--- config.mk ---
export PLATFORM = asap7
export DESIGN_NAME = kernel_scheduler
export DESIGN_NICKNAME = d
export VERILOG_FILES = /design/src/rtl/isp_pkg.sv /design/src/rtl/raster_counter.sv /design/src/rtl/kernel_scheduler.sv
export SDC_FILE = /design/constraint.sdc
export NUM_CORES = 1
export LEC_CHECK = 0
export ABC_AREA = 0
export BUFFER_PORTS_ARGS = -buffer_cell BUFx2_ASAP7_75t_R
export CAP_MARGIN = 20
export CORE_MARGIN = 1
export CORE_UTILIZATION = 51
export CORNER = TC
export DETAILED_ROUTE_END_ITERATION = 8
export PLACE_DENSITY = 0.78
export RECOVER_POWER = 100
export SYNTH_ARGS = -nofsm -noshare
export SYNTH_HDL_FRONTEND = slang
export SYNTH_SLANG_ARGS = --single-unit
--- constraint.sdc ---
# times in ps, capacitances in fF
create_clock -name clk -period 330 [get_ports clk]
set_input_delay 66 -clock clk [delete_from_list [all_inputs] [get_ports clk]]
set_output_delay 66 -clock clk [all_outputs]
set_load 5 [all_outputs]
--- src/rtl/isp_pkg.sv ---
// Shared types and defaults for the ISP kernel pipeline blocks.
// Latency: n/a (declarations only).
// Backpressure: n/a.
package isp_pkg;

    // Default coordinate / frame-dimension width (max frame 1023 x 1023)
    localparam int COORD_W_DFLT  = 10;
    // Default kernel edge length
    localparam int KRN_SIZE_DFLT = 3;

    // Frame sequencer states
    typedef enum logic [2:0] {
        IDLE   = 3'd0,
        FETCH  = 3'd1,
        LAUNCH = 3'd2,
        WAIT   = 3'd3,
        EMIT   = 3'd4,
        FINISH = 3'd5
    } sched_state_t;

endpackage

--- src/rtl/raster_counter.sv ---
// Raster x/y window-position counter with per-frame wrap limits and a last-position flag.
// Latency: clear/advance take effect on the next rising edge; is_last is combinational from x/y.
// Backpressure: none; the caller pulses advance only when a window has been consumed.
module raster_counter
    import isp_pkg::*;
#(
    parameter int COORD_W = COORD_W_DFLT
) (
    input  logic               clk,
    input  logic               rst,
    input  logic               clear,
    input  logic               advance,
    input  logic [COORD_W-1:0] last_x,
    input  logic [COORD_W-1:0] last_y,
    output logic [COORD_W-1:0] x,
    output logic [COORD_W-1:0] y,
    output logic               is_last
);

    // x steps along the row and wraps to 0 at last_x, bumping y; clear wins over advance
    always_ff @(posedge clk or posedge rst) begin
        if (rst) begin
            x <= '0;
            y <= '0;
        end else if (clear) begin
            x <= '0;
            y <= '0;
        end else if (advance) begin
            if (x == last_x) begin
                x <= '0;
                y <= y + COORD_W'(1);
            end else begin
                x <= x + COORD_W'(1);
            end
        end
    end

    // Final window of the frame: both coordinates at their limits
    always_comb begin
        is_last = (x == last_x) && (y == last_y);
    end

endmodule

--- src/rtl/kernel_scheduler.sv ---
// Frame sequencer: walks every SIZE x SIZE window in raster order, fetch -> engine start -> done -> emit.
// Latency: frame_start->win_req 1 cycle, win_valid->krn_start 1, krn_done->out_valid 1, accept->win_req 1.
// Backpressure: out_valid/out_pixel/out_x/out_y hold until out_ready; no new fetch or start while stalled.
module kernel_scheduler
    import isp_pkg::*;
#(
    parameter int SIZE    = KRN_SIZE_DFLT,
    parameter int COORD_W = COORD_W_DFLT
) (
    input  logic               clk,
    input  logic               rst,
    input  logic               frame_start,
    input  logic [COORD_W-1:0] img_width,
    input  logic [COORD_W-1:0] img_height,
    output logic               win_req,
    output logic [COORD_W-1:0] win_x,
    output logic [COORD_W-1:0] win_y,
    input  logic               win_valid,
    output logic               krn_start,
    input  logic               krn_done,
    input  logic [7:0]         krn_pixel,
    output logic               out_valid,
    input  logic               out_ready,
    output logic [7:0]         out_pixel,
    output logic [COORD_W-1:0] out_x,
    output logic [COORD_W-1:0] out_y,
    output logic               busy,
    output logic               frame_done
);

    sched_state_t       state;
    sched_state_t       state_nxt;
    logic               first_wait;
    logic [COORD_W-1:0] last_x;
    logic [COORD_W-1:0] last_y;
    logic [COORD_W-1:0] cnt_x;
    logic [COORD_W-1:0] cnt_y;
    logic               cnt_last;
    logic               frame_accept;
    logic               degenerate;
    logic               done_qual;
    logic               cnt_advance;
    logic [COORD_W:0]   span_x;
    logic [COORD_W:0]   span_y;

    // One extra bit so a dimension smaller than SIZE shows up as a negative span
    assign span_x       = {1'b0, img_width}  - (COORD_W+1)'(SIZE);
    assign span_y       = {1'b0, img_height} - (COORD_W+1)'(SIZE);
    assign degenerate   = span_x[COORD_W] | span_y[COORD_W];
    assign frame_accept = (state == IDLE) && frame_start;
    // The first WAIT cycle still sees the previous window's done level, so it never qualifies
    assign done_qual    = (state == WAIT) && krn_done && !first_wait;
    assign cnt_advance  = (state == EMIT) && out_ready && !cnt_last;
    assign busy         = (state != IDLE);
    assign win_x        = cnt_x;
    assign win_y        = cnt_y;

    raster_counter #(
        .COORD_W (COORD_W)
    ) u_raster_counter (
        .clk     (clk),
        .rst     (rst),
        .clear   (frame_accept),
        .advance (cnt_advance),
        .last_x  (last_x),
        .last_y  (last_y),
        .x       (cnt_x),
        .y       (cnt_y),
        .is_last (cnt_last)
    );

    // State register
    always_ff @(posedge clk or posedge rst) begin
        if (rst) begin
            state <= IDLE;
        end else begin
            state <= state_nxt;
        end
    end

    // Next state and Moore handshake outputs
    always_comb begin
        state_nxt  = state;
        win_req    = 1'b0;
        krn_start  = 1'b0;
        out_valid  = 1'b0;
        frame_done = 1'b0;
        case (state)
            IDLE: begin
                if (frame_start) begin
                    state_nxt = degenerate ? FINISH : FETCH;
                end
            end
            FETCH: begin
                win_req = 1'b1;
                if (win_valid) begin
                    state_nxt = LAUNCH;
                end
            end
            LAUNCH: begin
                krn_start = 1'b1;
                state_nxt = WAIT;
            end
            WAIT: begin
                if (done_qual) begin
                    state_nxt = EMIT;
                end
            end
            EMIT: begin
                out_valid = 1'b1;
                if (out_ready) begin
                    state_nxt = cnt_last ? FINISH : FETCH;
                end
            end
            FINISH: begin
                frame_done = 1'b1;
                state_nxt  = IDLE;
            end
            default: begin
                state_nxt = IDLE;
            end
        endcase
    end

    // Marks the WAIT cycle that directly follows the engine start pulse
    always_ff @(posedge clk or posedge rst) begin
        if (rst) begin
            first_wait <= 1'b0;
        end else begin
            first_wait <= (state == LAUNCH);
        end
    end

    // Window limits captured once per frame; later dimension changes do not disturb the walk
    always_ff @(posedge clk or posedge rst) begin
        if (rst) begin
            last_x <= '0;
            last_y <= '0;
        end else if (frame_accept) begin
            last_x <= span_x[COORD_W-1:0];
            last_y <= span_y[COORD_W-1:0];
        end
    end

    // Result capture: engine pixel plus the coordinates of the window that produced it
    always_ff @(posedge clk or posedge rst) begin
        if (rst) begin
            out_pixel <= '0;
            out_x     <= '0;
            out_y     <= '0;
        end else if (done_qual) begin
            out_pixel <= krn_pixel;
            out_x     <= cnt_x;
            out_y     <= cnt_y;
        end
    end

endmodule

--- asap7_excerpts/config.mk ---
# Some lines of asap7/config.mk
# A value set with ?= is a default, which the design's own settings replace.
export DONT_USE_CELLS          = *x1p*_ASAP7* *xp*_ASAP7*
export DONT_USE_CELLS          += SDF* ICG*
export PLACE_DENSITY ?= 0.60
export MIN_ROUTING_LAYER       ?= M2
export MIN_CLK_ROUTING_LAYER   ?= M4
export MAX_ROUTING_LAYER       ?= M7
--- asap7_excerpts/tech.lef ---
# Some lines of asap7/lef/asap7_tech_1x_201209.lef
LAYER M2
  TYPE ROUTING ;
  DIRECTION HORIZONTAL ;
  WIDTH 0.018 ;
  PITCH 0.045 0.036 ;
END M2
LAYER M3
  TYPE ROUTING ;
  DIRECTION VERTICAL ;
  PITCH 0.036 ;
  WIDTH 0.018 ;
END M3
LAYER M4
  TYPE ROUTING ;
  DIRECTION HORIZONTAL ;
  PITCH 0.048 ;
  WIDTH 0.024 ;
END M4
LAYER M5
  TYPE ROUTING ;
  DIRECTION VERTICAL ;
  PITCH 0.048 ;
  WIDTH 0.024 ;
END M5
LAYER M6
  TYPE ROUTING ;
  DIRECTION HORIZONTAL ;
  PITCH 0.064 ;
  WIDTH 0.032 ;
END M6
LAYER M7
  TYPE ROUTING ;
  DIRECTION VERTICAL ;
  PITCH 0.064 ;
  WIDTH 0.032 ;
  TYPE ROUTING ;
  DIRECTION VERTICAL ;
END M7
# Some lines of asap7/lef/asap7sc7p5t_28_R_1x_220121a.lef
SITE asap7sc7p5t
  CLASS CORE ;
  SIZE 0.054 BY 0.270 ;
END asap7sc7p5t
--- asap7_excerpts/setRC.tcl ---
# Some lines of asap7/setRC.tcl
# Resistance in kohm and capacitance in fF, per um of wire. Final timing uses extracted values instead.
set_layer_rc -layer M2 -resistance 4.62311E-02 -capacitance 1.84542E-01
set_layer_rc -layer M3 -resistance 3.63251E-02 -capacitance 1.53955E-01
set_layer_rc -layer M4 -resistance 2.03083E-02 -capacitance 1.89434E-01
set_layer_rc -layer M5 -resistance 1.93005E-02 -capacitance 1.71593E-01
set_layer_rc -layer M6 -resistance 1.18619E-02 -capacitance 1.76146E-01
set_layer_rc -layer M7 -resistance 1.25311E-02 -capacitance 1.47030E-01
set_wire_rc -signal -resistance 3.23151E-02 -capacitance 1.73323E-01
set_wire_rc -clock -resistance 5.13971E-02 -capacitance 1.44549E-01
--- asap7_excerpts/cells.lib ---
/* Parts of the Liberty data used for synthesis and timing (excerpt, values as in the source). It
   holds, for a selection of cell families, the type with the most total area after synthesis of run
   1. It also covers part of the worst setup path after synthesis of run 1. Delay tables are given
   for some arcs of that path, cut to the rows and columns near its slews and loads. Where several
   tables fit an arc's edges, the slowest sets its delay; tables that set no delay on this path are
   left out. Further tables are examples, with their first few index points only. Units and nominal
   conditions, the same in each file, are given once. Other cells, attributes and tables are
   omitted. */
/* asap7/lib/NLDM/asap7sc7p5t_AO_RVT_TT_nldm_211120.lib.gz */
library (asap7sc7p5t_AO_RVT_TT_nldm_211120) {
  delay_model : table_lookup;
  capacitive_load_unit (1,ff);
  leakage_power_unit : "1pW";
  time_unit : "1ps";
  voltage_unit : "1V";
  nom_temperature : 25;
  nom_voltage : 0.7;
  operating_conditions (PVT_0P7V_25C) {
    process : 1;
    temperature : 25;
    voltage : 0.7;
  }
  lu_table_template (delay_template_7x7_x1) {
    variable_1 : input_net_transition;
    variable_2 : total_output_net_capacitance;
  }
  cell (AO221x1_ASAP7_75t_R) {
    area : 0.1458;
    pin (Y) {
      direction : output;
      function : "(A1 * A2) + (B1 * B2) + (C)";
      timing () {
        related_pin : "B1";
        timing_sense : positive_unate;
        timing_type : combinational;
        when : "(A1 * !A2 * B2 * !C)";
        cell_fall (delay_template_7x7_x1) {
          index_1 ("20, 40, 80");
          index_2 ("0.72, 1.44");
          values ( \
            "30.8034, 34.3809", \
            "36.5942, 40.2273", \
            "44.5394, 48.2305" \
          );
        }
      }
    }
    pin (A1) {
      direction : input;
      capacitance : 0.47191;
      rise_capacitance : 0.464921;
      fall_capacitance : 0.47191;
    }
    pin (A2) {
      direction : input;
      capacitance : 0.437606;
      rise_capacitance : 0.435392;
      fall_capacitance : 0.437606;
    }
    pin (B1) {
      direction : input;
      capacitance : 0.517836;
      rise_capacitance : 0.517645;
      fall_capacitance : 0.517836;
    }
    pin (B2) {
      direction : input;
      capacitance : 0.484954;
      rise_capacitance : 0.484954;
      fall_capacitance : 0.479405;
    }
    pin (C) {
      direction : input;
      capacitance : 0.481658;
      rise_capacitance : 0.475252;
      fall_capacitance : 0.481658;
    }
  }
}
/* asap7/lib/NLDM/asap7sc7p5t_INVBUF_RVT_TT_nldm_220122.lib.gz */
library (asap7sc7p5t_INVBUF_RVT_TT_nldm_211120) {
  lu_table_template (delay_template_7x7_x1) {
    variable_1 : input_net_transition;
    variable_2 : total_output_net_capacitance;
  }
  cell (BUFx6f_ASAP7_75t_R) {
    area : 0.1458;
    pin (Y) {
      direction : output;
      function : "A";
      timing () {
        related_pin : "A";
        timing_sense : positive_unate;
        timing_type : combinational;
        cell_fall (delay_template_7x7_x1) {
          index_1 ("20, 40");
          index_2 ("5.76, 11.52");
          values ( \
            "23.4789, 27.2467", \
            "29.6023, 33.501" \
          );
        }
      }
    }
    pin (A) {
      direction : input;
      capacitance : 1.20287;
      rise_capacitance : 1.20169;
      fall_capacitance : 1.20287;
    }
  }
  cell (INVx1_ASAP7_75t_R) {
    area : 0.04374;
    leakage_power () {
      value : 51.1588;
    }
    pin (Y) {
      direction : output;
      function : "!A";
      timing () {
        related_pin : "A";
        timing_sense : negative_unate;
        timing_type : combinational;
        cell_fall (delay_template_7x7_x1) {
          index_1 ("20, 40, 80");
          index_2 ("2.88, 5.76, 11.52");
          values ( \
            "18.4017, 27.697, 46.399", \
            "24.5832, 35.049, 53.655", \
            "33.1966, 47.1425, 68.0362" \
          );
        }
      }
    }
    pin (A) {
      direction : input;
      capacitance : 0.619928;
      rise_capacitance : 0.619928;
      fall_capacitance : 0.619647;
    }
  }
}
/* asap7/lib/NLDM/asap7sc7p5t_OA_RVT_TT_nldm_211120.lib.gz */
library (asap7sc7p5t_OA_RVT_TT_nldm_211120) {
  lu_table_template (delay_template_7x7_x1) {
    variable_1 : input_net_transition;
    variable_2 : total_output_net_capacitance;
  }
  cell (OA21x2_ASAP7_75t_R) {
    area : 0.10206;
    leakage_power () {
      value : 177.822;
    }
    pin (Y) {
      direction : output;
      function : "(A1 * B) + (A2 * B)";
    }
    pin (A1) {
      direction : input;
      capacitance : 0.554684;
      rise_capacitance : 0.547145;
      fall_capacitance : 0.554684;
    }
    pin (A2) {
      direction : input;
      capacitance : 0.584891;
      rise_capacitance : 0.583924;
      fall_capacitance : 0.584891;
    }
    pin (B) {
      direction : input;
      capacitance : 0.572654;
      rise_capacitance : 0.572654;
      fall_capacitance : 0.565111;
    }
  }
  cell (OAI21x1_ASAP7_75t_R) {
    area : 0.11664;
    pin (Y) {
      direction : output;
      function : "(!A1 * !A2) + (!B)";
      timing () {
        related_pin : "B";
        timing_sense : negative_unate;
        timing_type : combinational;
        when : "(!A1 * A2)";
        cell_rise (delay_template_7x7_x1) {
          index_1 ("10, 20");
          index_2 ("0.72, 1.44");
          values ( \
            "7.60253, 9.22537", \
            "10.0604, 12.2765" \
          );
        }
      }
    }
    pin (A1) {
      direction : input;
      capacitance : 1.1124;
      rise_capacitance : 1.1124;
      fall_capacitance : 1.09705;
    }
    pin (A2) {
      direction : input;
      capacitance : 0.952497;
      rise_capacitance : 0.952497;
      fall_capacitance : 0.952422;
    }
    pin (B) {
      direction : input;
      capacitance : 1.25069;
      rise_capacitance : 1.24855;
      fall_capacitance : 1.25069;
    }
  }
}
/* asap7/lib/NLDM/asap7sc7p5t_SEQ_RVT_TT_nldm_220123.lib */
library (asap7sc7p5t_SEQ_RVT_TT_nldm_220123) {
  lu_table_template (delay_template_7x7) {
    variable_1 : input_net_transition;
    variable_2 : total_output_net_capacitance;
  }
  power_lut_template (passive_power_template_7x1) {
    variable_1 : input_transition_time;
  }
  cell (DFFASRHQNx1_ASAP7_75t_R) {
    area : 0.37908;
    leakage_power () {
      value : 288.555;
    }
    pin (QN) {
      direction : output;
      function : "IQN";
      timing () {
        related_pin : "CLK";
        timing_sense : non_unate;
        timing_type : rising_edge;
        cell_rise (delay_template_7x7) {
          index_1 ("5, 10, 20");
          index_2 ("1.44, 2.88, 5.76");
          values ( \
            "56.4726, 65.0016, 79.1087", \
            "58.1956, 66.7304, 80.8384", \
            "61.5683, 70.0939, 84.197" \
          );
        }
      }
    }
    pin (CLK) {
      direction : input;
      capacitance : 0.462899;
      rise_capacitance : 0.462899;
      fall_capacitance : 0.461096;
      internal_power () {
        when : "(!D * !RESETN * !SETN * !QN)";
        rise_power (passive_power_template_7x1) {
          index_1 ("5, 10, 20");
          values ( \
            "0.267014, 0.264108, 0.259228" \
          );
        }
      }
    }
    pin (D) {
      direction : input;
      capacitance : 0.561679;
      rise_capacitance : 0.561679;
      fall_capacitance : 0.558755;
    }
    pin (RESETN) {
      direction : input;
      capacitance : 0.73979;
      rise_capacitance : 0.73979;
      fall_capacitance : 0.737324;
    }
    pin (SETN) {
      direction : input;
      capacitance : 1.07945;
      rise_capacitance : 1.07724;
      fall_capacitance : 1.07945;
    }
    ff (IQN,IQNN) {
      clear : "!SETN";
      clocked_on : "CLK";
      next_state : "!D";
      preset : "!RESETN";
    }
  }
}
/* asap7/lib/NLDM/asap7sc7p5t_SIMPLE_RVT_TT_nldm_211120.lib.gz */
library (asap7sc7p5t_SIMPLE_RVT_TT_nldm_211120) {
  lu_table_template (delay_template_7x7_x1) {
    variable_1 : input_net_transition;
    variable_2 : total_output_net_capacitance;
  }
  cell (NAND2x1_ASAP7_75t_R) {
    area : 0.08748;
    leakage_power () {
      value : 91.2355;
    }
    pin (Y) {
      direction : output;
      function : "(!A) + (!B)";
    }
    pin (A) {
      direction : input;
      capacitance : 0.990183;
      rise_capacitance : 0.990183;
      fall_capacitance : 0.953971;
    }
    pin (B) {
      direction : input;
      capacitance : 0.990331;
      rise_capacitance : 0.988843;
      fall_capacitance : 0.990331;
    }
  }
  cell (OR3x1_ASAP7_75t_R) {
    area : 0.08748;
    pin (Y) {
      direction : output;
      function : "(A) + (B) + (C)";
      timing () {
        related_pin : "B";
        timing_sense : positive_unate;
        timing_type : combinational;
        cell_fall (delay_template_7x7_x1) {
          index_1 ("20, 40, 80");
          index_2 ("1.44, 2.88");
          values ( \
            "34.5532, 40.4876", \
            "39.0772, 45.0603", \
            "46.0072, 52.2006" \
          );
        }
      }
    }
    pin (A) {
      direction : input;
      capacitance : 0.591509;
      rise_capacitance : 0.591509;
      fall_capacitance : 0.589412;
    }
    pin (B) {
      direction : input;
      capacitance : 0.553062;
      rise_capacitance : 0.541743;
      fall_capacitance : 0.553062;
    }
    pin (C) {
      direction : input;
      capacitance : 0.553348;
      rise_capacitance : 0.540973;
      fall_capacitance : 0.553348;
    }
  }
  cell (XNOR2x2_ASAP7_75t_R) {
    area : 0.16038;
    leakage_power () {
      value : 236.537;
    }
    pin (Y) {
      direction : output;
      function : "(A * B) + (!A * !B)";
    }
    pin (A) {
      direction : input;
      capacitance : 0.972655;
      rise_capacitance : 0.968393;
      fall_capacitance : 0.972655;
    }
    pin (B) {
      direction : input;
      capacitance : 0.940348;
      rise_capacitance : 0.940348;
      fall_capacitance : 0.83577;
    }
  }
}
Use of the excerpt's cells after synthesis of run 1
{"cell": "DFFASRHQNx1", "count": 72, "total_area_um2": 27.294}
{"cell": "OA21x2", "count": 43, "total_area_um2": 4.389}
{"cell": "NAND2x1", "count": 34, "total_area_um2": 2.974}
{"cell": "INVx1", "count": 57, "total_area_um2": 2.493}
{"cell": "XNOR2x2", "count": 15, "total_area_um2": 2.406}
{"cell": "OAI21x1", "count": 13, "total_area_um2": 1.516}
{"cell": "OR3x1", "count": 15, "total_area_um2": 1.312}
{"cell": "AO221x1", "count": 2, "total_area_um2": 0.292}
{"cell": "BUFx6f", "count": 2, "total_area_um2": 0.292}
{"cell": "other types (24)", "count": 153, "total_area_um2": 16.738}
{"cell": "total", "count": 406, "total_area_um2": 59.705}

Cell delays on the worst setup path before layout of run 1
Ideal clock, no wire load.
{"block": "synth_launch", "kind": "reg-to-reg", "launch_clk_at_ps": 0.0}
{"cell": "DFFASRHQNx1", "pins": "CLK to QN", "edge_in_out": "rise to rise", "in_slew_ps": 0.0, "fanout": 6, "output_load_fF": 4.23, "cell_delay_ps": 69.9}
{"cell": "INVx1", "pins": "A to Y", "edge_in_out": "rise to fall", "in_slew_ps": 50.5, "fanout": 4, "output_load_fF": 6.46, "cell_delay_ps": 40.6}
{"cell": "AO221x1", "pins": "B1 to Y", "edge_in_out": "fall to fall", "in_slew_ps": 51.6, "fanout": 1, "output_load_fF": 0.55, "cell_delay_ps": 38.0}
{"cell": "OR4x1", "pins": "C to Y", "edge_in_out": "fall to fall", "in_slew_ps": 11.8, "fanout": 5, "output_load_fF": 3.16, "cell_delay_ps": 49.1}
{"cell": "OR3x1", "pins": "B to Y", "edge_in_out": "fall to fall", "in_slew_ps": 30.5, "fanout": 4, "output_load_fF": 2.75, "cell_delay_ps": 42.4}
{"cell": "BUFx6f", "pins": "A to Y", "edge_in_out": "fall to fall", "in_slew_ps": 25.5, "fanout": 10, "output_load_fF": 8.65, "cell_delay_ps": 27.1}
{"cell": "OR3x1", "pins": "C to Y", "edge_in_out": "fall to fall", "in_slew_ps": 14.8, "fanout": 1, "output_load_fF": 1.25, "cell_delay_ps": 32.7}
{"cell": "OAI21x1", "pins": "B to Y", "edge_in_out": "fall to rise", "in_slew_ps": 16.4, "fanout": 1, "output_load_fF": 0.56, "cell_delay_ps": 8.7}
{"block": "synth_path_end", "t_arrival_ps": 308.5, "t_required_ps": 302.2, "slack_ps": -6.3}

==> results of run 1 <==
-- registers in the layout, summed over array words and instances (netlist names) --
register            cells
last_y                 10
first_wait              1
u_raster_counter.x     10
out_y                  10
last_x                 10
u_raster_counter.y     10
state                   3
out_pixel               8
out_x                  10
-- logic make-up after synthesis --
logic type | Yosys count | synth area share
flops | 72 | 0.4571
compound gates | 98 | 0.1873
simple gates | 129 | 0.2032
xor+xnor | 32 | 0.08645
buf+inv | 74 | 0.06520
other cells | 1 | 0.0007326
-- layer usage --
| layer | vias to the layer above | part of all wire | wire (um) |
|---|---|---|---|
| M1 | 1647 | - | - |
| M2 | 2251 | 0.37 | 410 |
| M3 | 256 | 0.48 | 530 |
| M4 | 70 | 0.092 | 101 |
| M5 | 0 | 0.049 | 54 |
| M6 | 0 | 0 | 0 |
| M7 | - | 0 | 0 |
-- where the power goes --
| part | total (mW) | internal, mW | switching [mW] |
|---|---|---|---|
| clock | 0.186 | 0.101 | 0.0846 |
| combinational | 0.601 | 0.282 | 0.319 |
| sequential | 0.428 | 0.374 | 0.0540 |
-- final cells by class --
class                           count  share of cell area
Multi-Input combinational cell    259              0.3819
Timing Repair Buffer              120              0.1210
Inverter                           57             0.03362
Tie cell                           72             0.04222
Clock buffer                       14             0.02385
Sequential cell                    72              0.3659
Clock inverter                      1           0.0009773
Tap cell                           78             0.03049
-- metrics by stage --
step,total power [mW],setup slack (ps)
after floorplan,0.9079,1.191
after global placement,1.030,3.070
after detailed placement,1.038,-0.7485
after CTS,1.219,4.862
after global routing,1.258,0.05942
final,1.214,5.398
-- synth_stat cells --
master       number  area, um2
NOR3x1            2     0.3208
OR2x2             9     0.7873
OA21x2           43      4.389
OR5x1             5     0.5832
AND4x1            5     0.5103
OR4x1             8     0.8165
BUFx2            14      1.021
AOI22x1           2     0.2916
XNOR2x2          15      2.406
BUFx6f            2     0.2916
NAND2x1          34      2.974
AO221x2           6     0.9623
OA211x2           7     0.8165
AND5x1            2     0.2333
AND2x2           14      1.225
OAI21x1          13      1.516
INVx1            57      2.493
AO211x2           2     0.4666
AOI21x1           9      1.050
TIEHIx1           1    0.04374
NAND3x1           1     0.1604
AO21x1           11     0.9623
AO22x1            2     0.2624
DFFASRHQNx1      72      27.29
OA222x2           1     0.1750
AND3x1           13      1.137
AND2x4            4     0.5832
XNOR2x1           2     0.3499
NOR2x1           17      1.487
BUFx3             1    0.08748
AO221x1           2     0.2916
XOR2x2           15      2.406
OR3x1            15      1.312
-- worst max-delay path by stage --
stage                                                  from                                end  slack [ps]
after floorplan           u_raster_counter.x[4]$_DFFE_PP0P_  u_raster_counter.y[7]$_DFFE_PP0P_           1
after global placement                last_x[4]$_DFFE_PP0P_  u_raster_counter.y[7]$_DFFE_PP0P_           3
after detailed placement              last_x[4]$_DFFE_PP0P_  u_raster_counter.y[7]$_DFFE_PP0P_        -0.7
after CTS                             last_x[4]$_DFFE_PP0P_  u_raster_counter.y[4]$_DFFE_PP0P_           5
after global routing                  last_x[7]$_DFFE_PP0P_  u_raster_counter.y[4]$_DFFE_PP0P_        0.06
final                                 last_x[8]$_DFFE_PP0P_  u_raster_counter.y[4]$_DFFE_PP0P_           5
-- worst max-delay path: stages (launching register included) --
cell,delay (ps)
DFFASRHQNx1,69
XOR2x2,34
OR4x1,34
OR4x2,60
OR3x1,38
BUFx6f,25
OA211x2,33
AO21x1,23
-- cells in the final DEF (no fill, tap or decap), types with 3 or more instances in the layout --
cell type / instances
XNOR2x2: 15
AO21x1: 11
NAND2x1: 34
OR3x1: 15
OAI21x1: 13
XOR2x2: 15
AOI21x1: 9
AND3x1: 13
BUFx10: 3
OR2x2: 9
OA211x2: 7
BUFx4: 9
AND4x1: 5
TIEHIx1: 72
DFFASRHQNx1: 72
INVx1: 56
OR5x1: 5
OR4x1: 7
AND2x4: 4
AO221x2: 6
OA21x2: 43
NOR2x1: 17
BUFx3: 14
BUFx2: 106
AND2x2: 14
-- what timing repair did --
action / 4_1_cts / 5_1_grt
resized for setup: 1 / 0
endpoints found under the setup margin: 4 / 4
pin swaps: 0 / 1
cloned: 0 / 0
hold buffers: 0 / 0
setup buffers: 0 / 4
==> flow_summary.json, run 1 <==
{
  "max_freq_ghz": 3.081,
  "ff2ff_setup_slack_ps": 5,
  "hold_path.class": "in -> reg",
  "whs_path_depth": 3,
  "crit_type": "reg -> reg",
  "post-place-cells": 654,
  "finalHoldViolations": 0,
  "core_area_um2": 113.2,
  "grt_usage": 0.08354,
  "ios": 87,
  "rows": 39,
  "finalCriticalPeriod_ps": 324.6,
  "initial_core_util": 0.5276,
  "place.gp.congestion": 0.5961,
  "r2r_cells": 7,
  "via_count": 4224,
  "portBuffers": 86,
  "place_area_um2": 72.84,
  "h-tree-depth": 3,
  "overflow": 0,
  "grt_pass1_vias": 3905,
  "syn_inst": 406,
  "wl_um": 1097,
  "seqCellArea_um2": 27.29,
  "p_leak_nw": 56.31,
  "worstPathRequired_ps": 386,
  "clock_path_buffers": 2,
  "grt_util_m2": 0.1880,
  "busiest_layer": "M2",
  "die-height_um": 12.82,
  "relSlewSlack": 0.2753,
  "maxCapViolations": 0,
  "nNetsFinal": 625,
  "avgViaCountPerCell": 6.276,
  "grt_use_m4": 0.02235,
  "clk_pin_slew_ps": 21,
  "hold_path.startpoint": "img_width[3]",
  "r2r_start": "last_x[8]$_DFFE_PP0P_",
  "status": "complete, no violations",
  "rsz0062_at_grt": "false",
  "worstSkewPairLatency_ps": 63,
  "yosys_warnings": 1,
  "powerDensity_mw_per_mm2": 16280,
  "multi_input_area_um2": 28.49,
  "postSynthAreaPerCell_um2": 0.1471,
  "final_cells": 673,
  "critPathLaunchType": "flop",
  "utilization": 0.6592,
  "yosysSeqAreaShare": 0.4571,
  "dr.pass1.iters": 4,
  "drt-wirelength-per-cell_um": 1.630,
  "worst_pin_slew_ps": 231.9,
  "grt_max_degree": 49,
  "drtIter0Drc": 153,
  "postRouteAntennaNets": 0,
  "final_layout_size_suffix_gt1_frac": 0.4252,
  "path_max_fanout": 13,
  "synth_seq_cells": 72,
  "grt_pass1_wl_um": 1770,
  "die_w_um": 12.82,
  "r2r_end": "u_raster_counter.y[4]$_DFFE_PP0P_",
  "post_synth_instance_area_um2": 59.71,
  "finalMaxSlewViolations": 0,
  "final_area_um2": 74.59,
  "area_delta_synth_final_pct": 24.93,
  "drc_errors": 0,
  "cp.arrival_ps": 381,
  "antenna_cells": 0,
  "finalSetupTns_ps": 0,
  "holdPathEnd": "last_x[3]$_DFFE_PP0P_",
  "peakVddDrop_uv": 8925,
  "ys_types": 33,
  "cts_root_buf": "BUFx4",
  "fin_skew_ps": 4.185,
  "hpwl_um": 887.6,
  "clock_sinks": 72,
  "numCtsBuffers": 9,
  "setup_viol": 0,
  "tritoncts": "done",
  "fin_crit_sh": 0.9836,
  "fillers": 631,
  "die_area_um2": 164.3,
  "whs_ps": 22.08,
  "grt_util_m3": 0.1613,
  "end_kind": "flop"
}
Power figures use the tool's default switching activity.
==> run 2: changes to the inputs <==
CORE_UTILIZATION = 39   (was 51)
PLACE_DENSITY = default   (was 0.78)
==> run 2 against run 1 <==
  * Routed wire length is 3.9% higher
  * Via count is 0.83% lower
  * Clock power is 8% lower
  * Clock skew is 0.21 ps higher
  * Global-route usage is 1.3 points lower
  * Fmax is 0.97% higher
  * Critical path type unchanged
  * Critical endpoint unchanged
  * Largest cell class unchanged
==> flow_summary.json, run 2 (synthesis results as in run 1) <==
{
  "nNetsFinal": 622,
  "critPathBufInv": 1,
  "max_stage_delay_ps": 68,
  "power_mw": 1.193,
  "fin_crit_sh": 0.9742,
  "clock_sinks": 72,
  "final_cell_mix": "108 x BUFx2, 72 x DFFASRHQNx1, 72 x TIEHIx1, 56 x INVx1, 43 x OA21x2",
  "final_common_cell": "BUFx2",
  "numCtsBuffers": 9,
  "hpwl_um": 915.9,
  "status": "complete, no violations",
  "die-height_um": 14.37,
  "grt_usage": 0.07030,
  "wl_um": 1140,
  "tritoncts": "done",
  "grt_pass1_wl_um": 1888,
  "fin_skew_ps": 4.398,
  "finalCriticalPeriod_ps": 321.5,
  "critPathLaunchType": "flop",
  "finalSetupTns_ps": 0,
  "portBuffers": 86,
  "rows": 45,
  "overflow": 0,
  "finalMaxSlewViolations": 0,
  "powerDensity_mw_per_mm2": 16030,
  "area_delta_synth_final_pct": 24.64,
  "clk_pin_slew_ps": 24,
  "dr.pass1.iters": 4,
  "die_area_um2": 206.6,
  "clock_path_buffers": 2,
  "place_area_um2": 73.08,
  "drtIter0Drc": 108,
  "path_max_fanout": 13,
  "finalHoldViolations": 0,
  "worstSkewPairLatency_ps": 63,
  "core_area_um2": 149.6,
  "setup_viol": 0,
  "die_w_um": 14.37,
  "cts_root_buf": "BUFx4",
  "grt_pass1_vias": 3896,
  "hold_path.class": "in -> reg",
  "initial_core_util": 0.3991,
  "cp_top_family": "simple AND/OR/NAND/NOR gates",
  "grt_util_m2": 0.1681,
  "avgViaCountPerCell": 6.133,
  "worst_pin_slew_ps": 219.2,
  "utilization": 0.4975,
  "peakVddDrop_uv": 2628,
  "max_freq_ghz": 3.111,
  "postRouteAntennaNets": 0,
  "busiest_layer": "M2",
  "grt_max_degree": 51,
  "end_kind": "flop",
  "maxCapViolations": 0,
  "slowest_stage": "DFFASRHQNx1",
  "via_count": 4189,
  "antenna_cells": 0,
  "crit_type": "reg -> reg",
  "rsz0062_at_grt": "false",
  "ios": 87,
  "place.gp.congestion": 0.5652,
  "relSlewSlack": 0.3150,
  "h-tree-depth": 3,
  "p_leak_nw": 55.18,
  "path_cells": "XOR2x2 > OR4x1 > OR4x1 > OR3x1 > BUFx2 > OA211x2 > AO21x1",
  "final_area_um2": 74.42,
  "path_common_cell": "OR4x1",
  "grt_use_m4": 0.01770,
  "cp.arrival_ps": 380,
  "final_layout_size_suffix_gt1_frac": 0.4216,
  "grt_util_m3": 0.1284,
  "drc_errors": 0,
  "worstPathRequired_ps": 389,
  "drt-wirelength-per-cell_um": 1.669
}
-- run 2: cell count changes in the layout (fill, tap and decap cells not counted), sizes merged --
cell	delta
INV	+3
BUF	-5
-- run 2: repair_timing --
item	in CTS	in global routing
gates resized for setup	0	1
setup buffers	0	1
endpoints found under the setup margin	0	3
hold buffers	0	0
-- run 2: layout make-up --
class,instances,area (um2)
sequential,72,27.29
inverter,57,2.508
fill,866,75.17
timing repair buffer,117,8.675
multi-input combinational,259,28.47
clock buffer,12,1.371
clock inverter,4,0.3208
tap,90,2.624
tie,72,3.149
-- run 2: stage by stage --
stage          hold WS [ps]  setup slack, ps  instances
5_1_grt               17.02           0.7636        683
3_3_place_gp          59.73            15.13        666
6_report              20.25            8.517        683
4_1_cts               19.17            6.550        682
3_5_place_dp          60.73            12.75        666
2_1_floorplan         57.11            1.191        477
-- run 2: worst paths after layout --
path / to / cells past startpoint / slack, ps / from
min reg2reg: last_y[3]$_DFFE_PP0P_ / 1 / 60 / last_y[3]$_DFFE_PP0P_
max: u_raster_counter.y[4]$_DFFE_PP0P_ / 7 / 9 / last_x[4]$_DFFE_PP0P_
max in group asynchronous: last_x[9]$_DFFE_PP0P_ / 3 / 109 / rst
min in group asynchronous: out_y[4]$_DFFE_PP0P_ / 2 / 46 / rst
min: last_y[3]$_DFFE_PP0P_ / 3 / 20 / img_height[3]
max reg2reg: u_raster_counter.y[4]$_DFFE_PP0P_ / 7 / 9 / last_x[4]$_DFFE_PP0P_
-- run 2: report_power, final --
part           total [mW]  internal, mW  switching [mW]
Combinational       0.596         0.277           0.318
Sequential          0.425         0.374          0.0516
Clock               0.172        0.0799          0.0923
-- run 2: layer usage --
metal | up-vias | routed length [um]
M7 | - | 0
M3 | 205 | 520
M5 | 0 | 56
M1 | 1643 | -
M4 | 69 | 75
M2 | 2272 | 488
M6 | 0 | 0
-- run 2: worst reg2reg max path, stage delays in order (launching register included) --
cell and delay (ps):
DFFASRHQNx1 68, XOR2x2 33, OR4x1 38, OR4x1 41, OR3x1 30, BUFx2 37, OA211x2 47, AO21x1 23
==> run 3: changes to the inputs <==
PLACE_DENSITY_LB_ADDON = 0.25   (was default)
==> run 3 against run 2 <==
  * Register-to-register slack lost 6 ps
  * Clock-buffer cell count shrank 2
  * Largest cell class unchanged
  * Worst hold slack got worse by 0.23 ps
  * Setup slack worse by 5.9 ps
  * Critical endpoint is now u_raster_counter.y[2]$_DFFE_PP0P_
==> flow_summary.json, run 3 (synthesis results as in run 1) <==
{
  "status": "complete, no violations",
  "avgViaCountPerCell": 6.142,
  "seqCellArea_um2": 27.29,
  "grt_pass1_wl_um": 1911,
  "wl_um": 1162,
  "postCtsHoldBufs": 0,
  "fillers": 860,
  "numCtsBuffers": 9,
  "fin_skew_ps": 4.104,
  "antenna_cells": 0,
  "drt-wirelength-per-cell_um": 1.699,
  "rsz0062_at_grt": "true",
  "area_delta_synth_final_pct": 24.96,
  "peakVddDrop_uv": 2693,
  "worstSkewPairLatency_ps": 63,
  "die-height_um": 14.37,
  "initial_core_util": 0.3991,
  "finalMaxSlewViolations": 0,
  "worst_pin_slew_ps": 243.6,
  "rows": 45,
  "h-tree-depth": 3,
  "setup_viol": 0,
  "final_area_um2": 74.61,
  "tritoncts": "done",
  "final_layout_size_suffix_gt1_frac": 0.4259,
  "crit_type": "reg -> reg",
  "ios": 87,
  "hold_path.class": "in -> reg",
  "hpwl_um": 929.9,
  "postRouteAntennaNets": 0,
  "portBuffers": 86,
  "grt_usage": 0.07112,
  "multi_input_area_um2": 28.59,
  "max_freq_ghz": 3.054,
  "grt_max_degree": 54,
  "final_cells": 684,
  "finalSetupTns_ps": 0,
  "end_kind": "flop",
  "via_count": 4201,
  "finalCriticalPeriod_ps": 327.4,
  "final_common_cell": "BUFx2",
  "cts_root_buf": "BUFx4",
  "p_leak_nw": 55.60,
  "critPathLaunchType": "flop",
  "post-place-cells": 667,
  "worst_slack_ps": 2.596,
  "clock_path_buffers": 2,
  "clk_pin_slew_ps": 24,
  "nNetsFinal": 623,
  "die_w_um": 14.37,
  "fin_crit_sh": 0.9921,
  "place.gp.congestion": 0.5699,
  "cp.arrival_ps": 375,
  "die_area_um2": 206.6,
  "final_cell_mix": "105 x BUFx2, 72 x DFFASRHQNx1, 72 x TIEHIx1, 55 x INVx1, 43 x OA21x2",
  "drtIter0Drc": 119,
  "relSlewSlack": 0.2386,
  "drc_errors": 0,
  "pre_cts_ws_ps": 7.470,
  "clock_sinks": 72,
  "powerDensity_mw_per_mm2": 15990,
  "core_area_um2": 149.6,
  "overflow": 0,
  "place_area_um2": 73.16,
  "power_mw": 1.193,
  "grt_pass1_vias": 3903,
  "dr.pass1.iters": 4,
  "finalHoldViolations": 0,
  "worstPathRequired_ps": 377,
  "path_max_fanout": 13,
  "ff2ff_setup_slack_ps": 3,
  "maxCapViolations": 0
}
run 3: layer usage:
metal | track usage | share of wire | up-vias | wire length [um]
M7 | 0 | 0 | - | 0
M6 | 0 | 0 | 0 | 0
M5 | 0.03015 | 0.051 | 0 | 59
M4 | 0.02037 | 0.071 | 66 | 82
M3 | 0.1310 | 0.46 | 198 | 538
M2 | 0.1693 | 0.41 | 2293 | 481
M1 | - | - | 1644 | -
run 3: metrics by stage:
stage	hold slack, ps	utilization
6_report	20.02	0.4987
5_1_grt	16.73	0.4987
4_1_cts	14.68	0.5002
3_5_place_dp	60.76	0.4891
3_3_place_gp	59.67	0.4891
2_1_floorplan	57.11	-
run 3: report_power, final:
group | internal [mW] | switching, mW
Sequential | 0.374 | 0.0510
Clock | 0.0706 | 0.0989
Combinational | 0.279 | 0.320
Total | 0.723 | 0.470
run 3: path summary, 6_finish.rpt:
| check | from | end | cells after the start |
|---|---|---|---|
| min in group asynchronous | rst | out_y[3]$_DFFE_PP0P_ | 2 |
| min reg2reg | last_x[1]$_DFFE_PP0P_ | last_x[1]$_DFFE_PP0P_ | 1 |
| max reg2reg | last_x[4]$_DFFE_PP0P_ | u_raster_counter.y[2]$_DFFE_PP0P_ | 7 |
| max in group asynchronous | rst | u_raster_counter.y[1]$_DFFE_PP0P_ | 3 |
| min | img_width[3] | last_x[3]$_DFFE_PP0P_ | 3 |
| max | last_x[4]$_DFFE_PP0P_ | u_raster_counter.y[2]$_DFFE_PP0P_ | 7 |
run 3: worst max-delay path, stage by stage, from the launching register on:
cell	delay (ps)
DFFASRHQNx1	68
XOR2x2	33
OR4x1	38
OR4x1	38
BUFx3	32
OR5x1	51
XNOR2x2	31
AND2x2	19
run 3: timing repair:
item	4_1_cts	5_1_grt
gates cloned	0	0
setup buffers	0	1
gates resized for setup	2	1
setup endpoints to repair	1	7
run 3: final cells by class:
class,count,share of cell area
Multi-Input combinational cell,259,0.3832
Tie cell,72,0.04221
Tap cell,90,0.03518
Timing Repair Buffer,118,0.1178
Inverter,57,0.03381
Clock buffer,10,0.01505
Sequential cell,72,0.3658
Clock inverter,6,0.006840
